[src/rtl/controle_pkg.sv]
// Shared constants for the multicycle MIPS control unit: state codes, opcodes and mux encodings.
// State ST_JR exists only when CONTROL_JR_EN is defined.
package controle_pkg;

  localparam logic [3:0] ST_FETCH     = 4'd0;
  localparam logic [3:0] ST_DECODE    = 4'd1;
  localparam logic [3:0] ST_MEM_ADDR  = 4'd2;
  localparam logic [3:0] ST_MEM_RD    = 4'd3;
  localparam logic [3:0] ST_MEM_WB    = 4'd4;
  localparam logic [3:0] ST_MEM_WR    = 4'd5;
  localparam logic [3:0] ST_EXEC_R    = 4'd6;
  localparam logic [3:0] ST_R_WB      = 4'd7;
  localparam logic [3:0] ST_BRANCH    = 4'd8;
  localparam logic [3:0] ST_JUMP      = 4'd9;
  localparam logic [3:0] ST_ADDI_EXEC = 4'd10;
  localparam logic [3:0] ST_ORI_EXEC  = 4'd11;
  localparam logic [3:0] ST_IMM_WB    = 4'd12;
`ifdef CONTROL_JR_EN
  localparam logic [3:0] ST_JR        = 4'd13;
`endif

  localparam logic [5:0] OP_RTYPE = 6'h00;
  localparam logic [5:0] OP_LW    = 6'h23;
  localparam logic [5:0] OP_SW    = 6'h2B;
  localparam logic [5:0] OP_BEQ   = 6'h04;
  localparam logic [5:0] OP_J     = 6'h02;
  localparam logic [5:0] OP_ADDI  = 6'h08;
  localparam logic [5:0] OP_ORI   = 6'h0D;
  localparam logic [5:0] FUNCT_JR = 6'h08;

  localparam logic [1:0] ULAOP_ADD   = 2'b11;
  localparam logic [1:0] ULAOP_SUB   = 2'b01;
  localparam logic [1:0] ULAOP_FUNCT = 2'b00;
  localparam logic [1:0] ULAOP_OR    = 2'b10;

  localparam logic [1:0] PCSRC_ALU    = 2'b00;
  localparam logic [1:0] PCSRC_ALUOUT = 2'b01;
  localparam logic [1:0] PCSRC_JUMP   = 2'b10;
  localparam logic [1:0] PCSRC_REG_A  = 2'b11;

  localparam logic [1:0] SRCB_B       = 2'b00;
  localparam logic [1:0] SRCB_FOUR    = 2'b01;
  localparam logic [1:0] SRCB_IMM     = 2'b10;
  localparam logic [1:0] SRCB_IMM_SH2 = 2'b11;

  typedef struct packed {
    logic       pc_write;
    logic       pc_write_cond;
    logic       i_or_d;
    logic       mem_read;
    logic       mem_write;
    logic       ir_write;
    logic       mem_to_reg;
    logic       reg_dst;
    logic       reg_write;
    logic       ula_src_a;
    logic [1:0] ula_src_b;
    logic [1:0] ula_op;
    logic [1:0] pc_source;
    logic       instr_done;
  } ctrl_t;

  function automatic logic opcode_known(input logic [5:0] op);
    return (op == OP_RTYPE) || (op == OP_LW) || (op == OP_SW) || (op == OP_BEQ) ||
           (op == OP_J) || (op == OP_ADDI) || (op == OP_ORI);
  endfunction

endpackage

[src/rtl/controle_saidas.sv]
// Combinational state-to-control decoder; only FETCH and MEM_WR strobes depend on mem_ready.
// JR decode present only with CONTROL_JR_EN.
module controle_saidas
  import controle_pkg::*;
(
  input  logic [3:0] state,
  input  logic       mem_ready,
  input  logic       decode_illegal,
  output ctrl_t      ctrl
);

  always_comb begin
    ctrl = '0;
    case (state)
      ST_FETCH: begin
        ctrl.mem_read  = 1'b1;
        ctrl.ula_src_b = SRCB_FOUR;
        ctrl.ula_op    = ULAOP_ADD;
        ctrl.pc_source = PCSRC_ALU;
        ctrl.ir_write  = mem_ready;
        ctrl.pc_write  = mem_ready;
      end
      ST_DECODE: begin
        // Branch target precomputed here into ALUOut
        ctrl.ula_src_b  = SRCB_IMM_SH2;
        ctrl.ula_op     = ULAOP_ADD;
        ctrl.instr_done = decode_illegal;
      end
      ST_MEM_ADDR: begin
        ctrl.ula_src_a = 1'b1;
        ctrl.ula_src_b = SRCB_IMM;
        ctrl.ula_op    = ULAOP_ADD;
      end
      ST_MEM_RD: begin
        ctrl.i_or_d   = 1'b1;
        ctrl.mem_read = 1'b1;
      end
      ST_MEM_WB: begin
        ctrl.reg_write  = 1'b1;
        ctrl.mem_to_reg = 1'b1;
        ctrl.instr_done = 1'b1;
      end
      ST_MEM_WR: begin
        ctrl.i_or_d     = 1'b1;
        ctrl.mem_write  = 1'b1;
        ctrl.instr_done = mem_ready;
      end
      ST_EXEC_R: begin
        ctrl.ula_src_a = 1'b1;
        ctrl.ula_src_b = SRCB_B;
        ctrl.ula_op    = ULAOP_FUNCT;
      end
      ST_R_WB: begin
        ctrl.reg_write  = 1'b1;
        ctrl.reg_dst    = 1'b1;
        ctrl.instr_done = 1'b1;
      end
      ST_BRANCH: begin
        ctrl.ula_src_a     = 1'b1;
        ctrl.ula_src_b     = SRCB_B;
        ctrl.ula_op        = ULAOP_SUB;
        ctrl.pc_write_cond = 1'b1;
        ctrl.pc_source     = PCSRC_ALUOUT;
        ctrl.instr_done    = 1'b1;
      end
      ST_JUMP: begin
        ctrl.pc_write   = 1'b1;
        ctrl.pc_source  = PCSRC_JUMP;
        ctrl.instr_done = 1'b1;
      end
      ST_ADDI_EXEC: begin
        ctrl.ula_src_a = 1'b1;
        ctrl.ula_src_b = SRCB_IMM;
        ctrl.ula_op    = ULAOP_ADD;
      end
      ST_ORI_EXEC: begin
        ctrl.ula_src_a = 1'b1;
        ctrl.ula_src_b = SRCB_IMM;
        ctrl.ula_op    = ULAOP_OR;
      end
      ST_IMM_WB: begin
        ctrl.reg_write  = 1'b1;
        ctrl.instr_done = 1'b1;
      end
`ifdef CONTROL_JR_EN
      ST_JR: begin
        ctrl.pc_write   = 1'b1;
        ctrl.pc_source  = PCSRC_REG_A;
        ctrl.instr_done = 1'b1;
      end
`endif
      default: ctrl = '0;
    endcase
  end

endmodule

[src/rtl/unidade_controle_multiciclo.sv]
// Main control FSM for the multicycle MIPS datapath with mem_ready wait states.
// Define CONTROL_JR_EN to give jr (R-type, funct 0x08) its own 3-cycle JR state.
module unidade_controle_multiciclo
  import controle_pkg::*;
#(
  parameter int unsigned OPC_W = 6,
  parameter int unsigned ST_W  = 4
) (
  input  logic             clock,
  input  logic             reset,
  input  logic [OPC_W-1:0] opcode,
  input  logic [OPC_W-1:0] funct,
  input  logic             mem_ready,
  output logic             pc_write,
  output logic             pc_write_cond,
  output logic             i_or_d,
  output logic             mem_read,
  output logic             mem_write,
  output logic             ir_write,
  output logic             mem_to_reg,
  output logic             reg_dst,
  output logic             reg_write,
  output logic             ula_src_a,
  output logic [1:0]       ula_src_b,
  output logic [1:0]       ula_op,
  output logic [1:0]       pc_source,
  output logic             instr_done,
  output logic             illegal_op,
  output logic [ST_W-1:0]  state_dbg
);

  logic [3:0] state_q, state_d;
  logic       illegal_q;
  logic       decode_illegal;
  ctrl_t      ctrl;

  assign decode_illegal = (state_q == ST_DECODE) && !opcode_known(opcode);

  always_comb begin
    state_d = state_q;
    case (state_q)
      ST_FETCH:  if (mem_ready) state_d = ST_DECODE;
      ST_DECODE: begin
        case (opcode)
          OP_LW, OP_SW: state_d = ST_MEM_ADDR;
`ifdef CONTROL_JR_EN
          OP_RTYPE:     state_d = (funct == FUNCT_JR) ? ST_JR : ST_EXEC_R;
`else
          OP_RTYPE:     state_d = ST_EXEC_R;
`endif
          OP_BEQ:       state_d = ST_BRANCH;
          OP_J:         state_d = ST_JUMP;
          OP_ADDI:      state_d = ST_ADDI_EXEC;
          OP_ORI:       state_d = ST_ORI_EXEC;
          default:      state_d = ST_FETCH;
        endcase
      end
      ST_MEM_ADDR:  state_d = (opcode == OP_SW) ? ST_MEM_WR : ST_MEM_RD;
      ST_MEM_RD:    if (mem_ready) state_d = ST_MEM_WB;
      ST_MEM_WR:    if (mem_ready) state_d = ST_FETCH;
      ST_EXEC_R:    state_d = ST_R_WB;
      ST_ADDI_EXEC: state_d = ST_IMM_WB;
      ST_ORI_EXEC:  state_d = ST_IMM_WB;
      default:      state_d = ST_FETCH;
    endcase
  end

`ifndef CONTROL_JR_EN
  logic funct_unused;
  assign funct_unused = ^funct;
`endif

  always_ff @(posedge clock) begin
    if (reset) begin
      state_q   <= ST_FETCH;
      illegal_q <= 1'b0;
    end else begin
      state_q <= state_d;
      if (decode_illegal) illegal_q <= 1'b1;
    end
  end

  controle_saidas u_saidas (
    .state          (state_q),
    .mem_ready      (mem_ready),
    .decode_illegal (decode_illegal),
    .ctrl           (ctrl)
  );

  // Architectural writes are suppressed while reset is high so an abandoned instruction
  // cannot commit anything on the reset edge.
  assign pc_write      = ctrl.pc_write & ~reset;
  assign pc_write_cond = ctrl.pc_write_cond & ~reset;
  assign mem_write     = ctrl.mem_write & ~reset;
  assign ir_write      = ctrl.ir_write & ~reset;
  assign reg_write     = ctrl.reg_write & ~reset;
  assign instr_done    = ctrl.instr_done & ~reset;
  assign i_or_d        = ctrl.i_or_d;
  assign mem_read      = ctrl.mem_read;
  assign mem_to_reg    = ctrl.mem_to_reg;
  assign reg_dst       = ctrl.reg_dst;
  assign ula_src_a     = ctrl.ula_src_a;
  assign ula_src_b     = ctrl.ula_src_b;
  assign ula_op        = ctrl.ula_op;
  assign pc_source     = ctrl.pc_source;
  assign illegal_op    = illegal_q;
  assign state_dbg     = ST_W'(state_q);

endmodule

[config.mk]
export PLATFORM = asap7
export DESIGN_NAME = unidade_controle_multiciclo
export DESIGN_NICKNAME = d
export VERILOG_FILES = /design/src/rtl/controle_pkg.sv /design/src/rtl/controle_saidas.sv /design/src/rtl/unidade_controle_multiciclo.sv
export SDC_FILE = /design/constraint.sdc
export NUM_CORES = 1
export LEC_CHECK = 0
export BUFFER_PORTS_ARGS = -buffer_cell BUFx2_ASAP7_75t_R
export CORE_AREA = 0.5 0.5 6.3 6.5
export CORNER = TC
export CTS_CLUSTER_DIAMETER = 20
export DETAILED_ROUTE_END_ITERATION = 16
export DIE_AREA = 0 0 6.8 7
export MAX_ROUTING_LAYER = M5
export SYNTH_ARGS = -nofsm -noshare
export SYNTH_HDL_FRONTEND = slang
export SYNTH_SLANG_ARGS = --single-unit
[constraint.sdc]
# times in ps, capacitances in fF
create_clock -name clock -period 662 [get_ports clock]
set_clock_uncertainty 15 [all_clocks]
set_input_delay 99.3 -clock clock [delete_from_list [all_inputs] [get_ports clock]]
set_output_delay 99.3 -clock clock [all_outputs]
set_load 3 [all_outputs]
---- Word-level counts from Yosys, hierarchy flattened ----
Index checks and enable logic that the tools add are counted.
storage, ports and cells
  register bits ........................... 5
  bits in latches ......................... 0
  RAM bits ................................ 0
  memory bits (read-only) ................. 0
  input port bits ......................... 15
  output and inout port bits .............. 22
  word-level logic and storage cells ...... 68
  memories ................................ 0
operators by class
  $add $sub $neg .......................... 0
  multipliers ............................. 0
  div/mod/pow operators ................... 0
  $lt $le $gt $ge ......................... 0
  equality and inequality tests ........... 21
  shift-type cells ........................ 0
  muxes and demuxes ....................... 19
  bitwise logic cells ..................... 7
  reductions and logical operators ........ 19
operators by type and width
  operator            count
  $pmux 4 s7          1
  $pmux 4 s6          1
  $eq 4x4->1 const B  5
  $pmux 4 s5          1
  $eq 4x3->1 const B  4
  $eq 6x4->1 const B  2
  $eq 6x6->1 const B  2
  $mux 4              3
  $reduce_or 2->1     5
  $reduce_or 5->1     2
  $mux 1              9
  $eq 4x2->1 const B  2
  $and 1x1->1         6
  $eq 6x2->1 const B  1
  $eq 6x3->1 const B  1
  $logic_not 6->1     1
  $logic_or 1x1->1    6
  $ne 2x2->1 const B  3
  $eq 4x1->1 const B  1
  $logic_not 4->1     1
  $pmux 2 s2          1
  $mux 3              1
  $pmux 1 s3          1
  $reduce_and 3->1    1
  5 further kinds     5

---- Logic depth before layout (Yosys ltp) ----
Gate-level depths: netlist of the first run.
  word-level depth ........................ 11
  gate-level depth with buffers ........... 7
  gate-level depth less buffers ........... 5

---- Cells and area by module ----
From an unflattened synthesis of the first run, not the netlist that was laid out.
unflattened totals
  cells, all modules ...................... 115
  area, all modules ....................... 11.926 µm²
by module, submodules not included
  module                       instances  cells each  area each (µm²)  sequential area each (µm²)
  unidade_controle_multiciclo  1          71          7.786            1.458
  controle_saidas              1          44          4.141            0.000

---- Least setup slack after synthesis of the first run ----
OpenSTA, ideal clock, no wires.
  path type ............................... input -> output
  start ................................... in opcode[2]
  end ..................................... out instr_done
  arrival ................................. 261.1 ps
  data required time ...................... 547.7 ps
  setup slack ............................. 286.6 ps
  stages .................................. 6
  buffers on the path ..................... 1
  path through ............................ BUFx6f XOR2x1 AND3x2 OA31x2 OR5x1 AOI21x1
between the ends
  word-level cells in the longest chain between the ends .. 11
  elaborated cells between the ends (all ways) .. 17
  those cells by class .................... 6 x eq/ne; 1 x mux; 1 x bitwise; 9 x reduce/logical
ends and longest elaborated chain
  item                                                  RTL line                           text
  start, declared                                       unidade_controle_multiciclo.sv:11  input logic [OPC_W-1:0] opcode,
  $eq 6x6->1 / $logic_not 6->1 (equally long branches)  controle_pkg.sv:64                 return (op == OP_RTYPE) || (op == OP_LW) || (op == OP_SW) || (op == OP_BEQ) ||
  $logic_or 1x1->1 (4 in a row)                         controle_pkg.sv:64
  $logic_or 1x1->1                                      controle_pkg.sv:65                 (op == OP_J) || (op == OP_ADDI) || (op == OP_ORI);
  $logic_or 1x1->1 (*)                                  controle_pkg.sv:65
  $logic_not 1->1 (*)                                   unidade_controle_multiciclo.sv:37  assign decode_illegal = (state_q == ST_DECODE) && !opcode_known(opcode);
  $logic_and 1x1->1 (*)                                 unidade_controle_multiciclo.sv:37
  $pmux 1 s3 (*)                                        controle_saidas.sv:14              case (state)
  $and 1x1->1 (*)                                       unidade_controle_multiciclo.sv:97  assign instr_done = ctrl.instr_done & ~reset;
  end, declared                                         unidade_controle_multiciclo.sv:27  output logic instr_done,
Mark *: on every way between the ends. The rest lies on a longest branch, timed or not.

---- Worst setup path in the final report of the first run ----
  start ................................... reg state_q[1] (netlist: state_dbg[1])
  end ..................................... out pc_write
between the ends
  word-level cells in the longest chain between the ends .. 3
  elaborated cells between the ends (all ways) .. 4
  those cells by class .................... 1 x eq/ne; 1 x mux; 1 x bitwise; 1 x reduce/logical
ends and longest elaborated chain
  item                                                  RTL line                           text
  start, declared                                       unidade_controle_multiciclo.sv:32  logic [3:0] state_q, state_d;
  start signal, assigned                                unidade_controle_multiciclo.sv:78  state_q <= state_d;
  $eq 4x4->1 / $logic_not 4->1 (equally long branches)  controle_saidas.sv:14
  $pmux 1 s2 (*)                                        controle_saidas.sv:14
  $and 1x1->1 (*)                                       unidade_controle_multiciclo.sv:92  assign pc_write = ctrl.pc_write & ~reset;
  end, declared                                         unidade_controle_multiciclo.sv:14  output logic pc_write,
Marked as above.

==> metrics, run 1 <==
status=completed; min-delay src=illegal_op$_SDFFE_PP0P_; FF+latch count, synth=5; Final period util=62.9%; final instance area=13.6 sq um; post-cts repair resize count=0; Net Count, Synth=118; port bufs=30; DRC Markers=0; area leader, netlist=DFFHQNx1; number of H-tree levels=1; share of cells above drive strength 1=42.1%; LEAKAGE=11.2 nW; Die Wd=6.80 microns; post-cts hold buffer count=0; post-synth top area share=13.2%; WL/cell=1.34 microns; worst-path cell chain=AND3x1 > AND2x2 > AND3x2 > AO21x1 > BUFx2; CP max stage cell=DFFHQNx1; Routability Congestion=0.488; Worst path max stage delay=111 ps; RR Startpoint=state_dbg[1]$_SDFFE_PP0P_; Yosys cell types=31; Rel. slew slack=55.1%; final-report setup violation count=0; Area Overhead vs Synth=23.6%; vias in the first global route=951; Final Hold Vio Count=0; Vias=1025; Clock Latency Late Sink=36 ps; Initial DRC Count=10; pin count of the biggest net entering global routing=18; Worst setup SP type=flip-flop; Pins Over Slew Limit=0; CP endpoint kind=primary output; Die Area=47.6 sq um; core region area=34.0 sq um; Post-layout nets=142; post-CTS setup buffer count=0; Primary FF master, synth=DFFHQNx1; FP Rows=22; Setup TNS Final=0 ps; Worst EP arrival=302 ps; Reg clk slew, reported paths=11 ps; Die Ht=7 microns; simple logic cell fraction of the synthesized area=37.1%; min cycle time layout=417 ps; measured slew at the worst slew-check pin=144 ps; XOR/XNOR Fraction of Synth Area=3.18%; Initial Util=32.4%; Detailed Route WL=227 microns; Synth area leaders=DFFHQNx1 (13%), AO21x1 (7.9%), AND3x1 (6.4%); deepest clock path buffer count=2; Post-DP HPWL=180 microns; max cap viols=0; total CTS buffers=3; complex-gate fraction of the synthesized area=29.4%; Worst EP required=548 ps; Critical Path Source=state_dbg[1]$_SDFFE_PP0P_; min-delay worst type=reg2reg; largest family of logic cells by synthesized area=simple AND/OR/NAND/NOR gates; most frequent cells after synthesis=INVx1 (11), AO21x1 (10), AND3x1 (8); CTS tree=built; Mean Syn Cell Area=0.107 sq um; vias per std cell=6.03; WL M4=16 microns; first-pass GRT wire length=390 microns; Cell Area, Synth=11.0 sq um; PwrDens=9140 nW/um^2; drt pass-1 iters=2; Worst Path Max Fanout=17; post-route ant nets=0; Syn Inst Count=103; Clock Sink Count=5; Root Driver=BUFx2; GRT Resource Usage Total=8.12%; IO Pins=37; adder-cell area share of the yosys netlist=0%; grt ovf=0; most frequent cell after synthesis=INVx1; routed length on M2=89 microns; async set or reset register ratio after synthesis=0%; critical path type=reg2out; M3 routed WL=110 microns; Max Freq=2.40 GHz; worst vdd ir=3.89 mV; placed cell area=13.3 sq um; final antenna diode count=0; yosys warns=1; RSZ-0062 raised after global routing=false; sequential area share after synthesis=13.2%
[layout by cell type (no fill, tap or decap)]
master,instances
BUFx2,34
INVx1,11
AO21x1,10
AND3x1,8
NAND2x1,6
OR4x1,6
AND2x2,5
DFFHQNx1,5
INVx2,4
OR3x1,4
OA211x2,4
AND4x1,4
NOR2x1,3
AND3x2,3
AOI211x1,3
AOI21x1,3
OAI21x1,2
XOR2x1,1
OA31x2,1
NAND3x1,1
OR5x1,1
XNOR2x1,1
AO32x1,1
OA21x2,1
AO221x1,1
AOI221x1,1
OR2x2,1
AND5x1,1
[routing by layer]
layer	track usage [%]	vias to the layer above	share of wire [%]
M7	-	-	0
M1	-	409	-
M3	12.8	61	48
M6	-	0	0
M4	0.743	18	7.0
M2	14.2	537	39
M5	2.63	0	4.8
[logic make-up after synthesis]
logic type	after synthesis
AOI/OAI and AO/OA	27
xor gates and xnor gates	2
buffers and inverters	26
DFF	5
and+or+nand+nor	43
[worst max-delay path: cells and delay by family (launching register included)]
family	cells	cell delay (ps)
flops	1	111
compound gates	1	16
simple gates	3	115
buf+inv	1	23
[cell type report]
type | count | area [sq um]
well taps | 44 | 1.28
inverters | 15 | 0.714
flip-flops and latches | 5 | 1.46
repair buffers | 30 | 2.19
fillers | 183 | 20.4
multi-input cells | 72 | 7.67
clock buffers | 4 | 0.292
[path summary, 6_finish.rpt]
path / end / slack [ps] / depth (start not counted)
max: pc_write / 246 / 5
min: illegal_op$_SDFFE_PP0P_ / 39 / 1
max reg2reg: state_dbg[0]$_SDFFE_PP0P_ / 365 / 5
min reg2reg: illegal_op$_SDFFE_PP0P_ / 39 / 1
[through the flow]
| step | power [W] | std cells | setup WS, ps | hold slack (ps) | util [%] |
|---|---|---|---|---|---|
| after floorplan | 0.000102 | 103 | 287 | 36.7 | - |
| after CTS | 0.000124 | 170 | 246 | 39.2 | 40.0 |
| after global placement | 0.000114 | 166 | 250 | 38.6 | 39.2 |
| after detailed placement | 0.000115 | 166 | 249 | 39.2 | 39.2 |
| after global routing | 0.000129 | 170 | 236 | 42.1 | 40.0 |
| final | 0.000124 | 170 | 246 | 38.8 | 40.0 |
[state kept, by name, indices dropped and copies added, names as in the netlist]
signal      count
illegal_op      1
state_dbg       4
[report_power, final]
group	internal, W	switching [W]	total (W)
clock network	0.00000604	0.00000356	0.00000960
logic	0.0000407	0.0000455	0.0000862
registers	0.0000153	0.0000132	0.0000285
total	0.0000620	0.0000623	0.000124
No activity file was read; power rests on OpenSTA's default activity.
==> run 2: changes to the inputs <==
Settings changed: ABC_AREA set to 1.
Clock period 662 ps to 430 ps, I/O delays scaled along.
==> metrics, run 2 <==
status=completed; Worst Path Max Fanout=5; Post-DP HPWL=197 microns; drt pass-1 iters=2; Hold Path Sink=illegal_op$_SDFFE_PP0P_; DRC Markers=0; Synth area leaders=DFFHQNx1 (13%), NOR2x1 (12%), AOI21x1 (10%); most frequent cells after synthesis=NOR2x1 (15), INVx1 (11), NAND2x1 (11); number of H-tree levels=1; post-route ant nets=0; register area=1.46 sq um; post-synth top area share=13.0%; min cycle time layout=360 ps; Net Count, Synth=120; Final Hold Vio Count=0; Internal=0.0000769 W; area leader, netlist=DFFHQNx1; Mean Syn Cell Area=0.107 sq um; Reg clk slew, reported paths=13 ps; complex-gate fraction of the synthesized area=28.0%; Initial Util=33.1%; XOR/XNOR Fraction of Synth Area=0%; async set or reset register ratio after synthesis=0%; pin count of the biggest net entering global routing=9; worst hold stages=2; Post-layout nets=154; final-report setup violation count=0; CP most frequent cell=NAND2x2; Detailed Route WL=210 microns; Vias=902; post-CTS setup buffer count=0; Crit path depth=7; RR Startpoint=state_dbg[2]$_SDFFE_PP0P_; Reg2Reg Setup Slack=181 ps; Worst path max stage delay=83 ps; IO Pins=37; worst vdd ir=4.70 mV; vias per std cell=4.96; max cap viols=0; Primary FF master, synth=DFFHQNx1; RSZ-0062 raised after global routing=false; core region area=34.0 sq um; most common cell after layout, fill and taps aside=BUFx2; largest family of logic cells by synthesized area=simple AND/OR/NAND/NOR gates; yosys warns=1; post-cts repair resize count=0; commonest cells after routing, fill and taps aside=BUFx2 (34), NOR2x1 (15), INVx1 (11), NAND2x1 (11), AOI21x1 (10); post-cts hold buffer count=0; Critical Path Source=state_dbg[2]$_SDFFE_PP0P_; Yosys cell types=19; Reg power frac=19.4%; FP Rows=22; adder-cell area share of the yosys netlist=0%; total CTS buffers=3; Sw Share=55.5%; Placed Cells=178; PwrDens=11600 nW/um^2; worst-path cell chain=NAND2x2 > INVx2 > NAND2x2 > NOR2x1 > NAND2x1 > AOI21x1 > BUFx2; vias in the first global route=901; simple logic cell fraction of the synthesized area=48.4%; final antenna diode count=0; Clock Sink Count=5; GRT Resource Usage Total=7.83%; Clock Latency Late Sink=35 ps; Die Area=47.6 sq um; CP endpoint kind=primary output; most frequent cell after synthesis=NOR2x1; Rel. slew slack=71.4%; Non-Filler Instances=182; LEAKAGE=12.7 nW; CTS tree=built; FF+latch count, synth=5; multi-input logic area=8.59 sq um; Routability Congestion=0.510; Pins Over Slew Limit=0; Reg-to-Reg End=state_dbg[0]$_SDFFE_PP0P_; CP Buf/Inv Count=2; Cell Area, Synth=11.2 sq um; worst r2r path cells=6; Max Freq=2.78 GHz; CP max stage cell=DFFHQNx1; Comb power frac=71.9%; Clock power frac=8.6%; Initial DRC Count=2; Worst setup SP type=flip-flop; measured slew at the worst slew-check pin=91.5 ps; FILL cells=205; Top Family by Delay on Critical Path=simple AND/OR/NAND/NOR gates; Setup TNS Final=0 ps; Die Ht=7 microns; net load switching power=0.0000960 W; Root Driver=BUFx2; Worst EP arrival=280 ps; deepest clock path buffer count=2; critical path type=reg2out; max reg flops=4; port bufs=30; sequential area share after synthesis=13.0%; first-pass GRT wire length=367 microns; min-delay src=reset; Die Wd=6.80 microns; share of cells above drive strength 1=41.3%; grt ovf=0; Area Overhead vs Synth=32.2%; Worst EP required=351 ps; min-delay worst type=in2reg; Syn Inst Count=105; Final period util=83.7%; WL/cell=1.15 microns
## run 2: cell types whose count changed after synthesis, moves of 4 or more
cell / before / now
AOI21x1: 3 / 10
AND4x1: 4 / 0
NAND2x1: 6 / 11
AND3x1: 8 / 3
NAND2x2: 0 / 5
OAI21x1: 2 / 9
NOR2x1: 3 / 15
OA211x2: 4 / 0
OR3x1: 4 / 0
OR4x1: 6 / 0
BUFx2: 4 / 0
## run 2: layout make-up
cell class	count	share of cell area (%)
multi-input cells	80	57.8
flip-flops and latches	5	9.81
well taps	44	8.64
inverters	19	7.07
clock buffers	4	1.96
repair buffers	30	14.7
## run 2: metrics by stage
step	hold slack, ps	worst slack, ps	area, sq um	total power [W]	util [%]
floorplan	36.0	141	11.2	0.000132	-
CTS	30.5	70.2	14.9	0.000174	43.7
finish	30.7	70.2	14.9	0.000173	43.7
global route	29.8	59.4	14.9	0.000180	43.7
global placement	38.2	113	14.6	0.000159	42.8
detailed placement	39.2	110	14.6	0.000159	42.8
## run 2: worst max-delay path by stage
stage / endpoint / slack (ps)
finish: instr_done / 70
global route: instr_done / 59
CTS: instr_done / 70
detailed placement: instr_done / 110
global placement: instr_done / 113
floorplan: instr_done / 141
## run 2: cells by family after synthesis
logic type,Yosys count
DFF,5
and+or+nand+nor,51
buffers and inverters,20
AOI/OAI and AO/OA,29
## run 2: power by group through the flow
stage | combinational, W | clock (W) | sequential, W
5_1_grt | 0.000130 | 0.0000159 | 0.0000340
3_3_place_gp | 0.000125 | 0 | 0.0000339
4_1_cts | 0.000125 | 0.0000151 | 0.0000336
2_1_floorplan | 0.000102 | 0 | 0.0000303
6_report | 0.000124 | 0.0000150 | 0.0000336
3_5_place_dp | 0.000125 | 0 | 0.0000340
## run 2: metal layers
metal / track usage [%] / wire length, microns / vias up
M2: 12.2 / 80 / 452
M4: 0.558 / 13 / 12
M5: 2.72 / 8 / 0
M1: - / - / 400
M7: - / 0 / -
M6: - / 0 / 0
M3: 13.5 / 108 / 38
==> run 3: changes to the inputs <==
Clock period 430 ps to 350 ps, I/O delays scaled along.
==> metrics, run 3 (same netlist as run 2, synthesis figures left out) <==
Worst setup SP type=flip-flop; CTS tree=built; Initial DRC Count=7; commonest cells after routing, fill and taps aside=BUFx2 (34), NOR2x1 (15), INVx1 (11), NAND2x1 (11), AOI21x1 (10); post-CTS setup buffer count=0; min-delay worst type=in2reg; first-pass GRT wire length=372 microns; number of H-tree levels=1; max cap viols=0; vias in the first global route=943; Worst Path Max Fanout=7; post-cts hold buffer count=0; post-route ant nets=0; Worst EP required=283 ps; Clock Latency Late Sink=35 ps; Post-layout nets=154; Worst EP arrival=271 ps; PwrDens=14300 nW/um^2; Critical Path Source=state_dbg[2]$_SDFFE_PP0P_; Die Wd=6.80 microns; fin util=43.7%; Max Freq=2.96 GHz; Rel. slew slack=71.7%; IO Pins=37; GRT Resource Usage Total=8.02%; WL/cell=1.20 microns; deepest clock path buffer count=2; share of cells above drive strength 1=42.0%; register area=1.47 sq um; port bufs=30; Die Ht=7 microns; most common cell after layout, fill and taps aside=BUFx2; Reg2Reg Setup Slack=104 ps; core region area=34.0 sq um; Routability Congestion=0.506; RR Startpoint=state_dbg[1]$_SDFFE_PP0P_; vias per std cell=4.99; post-cts repair resize count=0; status=completed; min cycle time layout=338 ps; Setup TNS Final=0 ps; FILL cells=194; critical path type=reg2out; Initial Util=33.1%; final antenna diode count=0; Post-DP HPWL=202 microns; FP Rows=22; drt pass-1 iters=2; worst vdd ir=6.11 mV; multi-input logic area=8.59 sq um; total CTS buffers=3; Area Overhead vs Synth=32.3%; CP endpoint kind=primary output; DRC Markers=0; min-delay src=reset; Reg clk slew, reported paths=12 ps; Pins Over Slew Limit=0; Final period util=96.7%; Final Hold Vio Count=0; Die Area=47.6 sq um; grt ovf=0; pin count of the biggest net entering global routing=9; Detailed Route WL=218 microns; measured slew at the worst slew-check pin=90.4 ps; LEAKAGE=12.8 nW; Hold Slack=18.9 ps; max reg flops=4; Clock Sink Count=5; Vias=909; Root Driver=BUFx2; final-report setup violation count=0; RSZ-0062 raised after global routing=false
run 3: layer usage:
layer / global-route usage [%] / wire [microns] / up-vias
M1: - / - / 400
M2: 12.4 / 81 / 456
M3: 13.9 / 113 / 43
M4: 0.743 / 15 / 10
M5: 2.63 / 7 / 0
M6: - / 0 / 0
M7: - / 0 / -
run 3: cell type report:
type | instances | share of cell area, %
repair buffers | 30 | 14.7
flip-flops and latches | 5 | 9.90
clock buffers | 4 | 1.96
well taps | 44 | 8.63
multi-input cells | 80 | 57.7
inverters | 19 | 7.06
run 3: worst paths after layout:
check	end	cells past startpoint
worst min-delay path	state_dbg[3]$_SDFFE_PP0P_	2
worst max register to register	state_dbg[2]$_SDFFE_PP0P_	6
worst min register to register	illegal_op$_SDFFE_PP0P_	1
worst max-delay path	ula_op[1]	6
run 3: stage by stage:
| step | instances | setup slack (ps) | cell area [sq um] | total power (W) |
|---|---|---|---|---|
| 2_1_floorplan | 105 | 73.2 | 11.2 | 0.000162 |
| 3_3_place_gp | 178 | 44.5 | 14.6 | 0.000195 |
| 3_5_place_dp | 178 | 42.7 | 14.6 | 0.000195 |
| 4_1_cts | 182 | 2.89 | 14.9 | 0.000214 |
| 5_1_grt | 182 | 1.23 | 14.9 | 0.000221 |
| 6_report | 182 | 11.7 | 14.9 | 0.000213 |
run 3: critical path: stages, from the launching register on:
cell and delay, ps:
DFFHQNx2 81, INVx6 21, NOR2x1 26, NAND2x1 36, OAI21x1 20, AO21x1 25, BUFx2 24
run 3: report_power, final:
group	total [W]	switching, W	internal, W	leakage, nW
clock network	0.0000184	0.00000693	0.0000114	0.273
registers	0.0000416	0.0000140	0.0000275	1.17
logic	0.000153	0.0000969	0.0000557	11.3
total	0.000213	0.000118	0.0000947	12.8
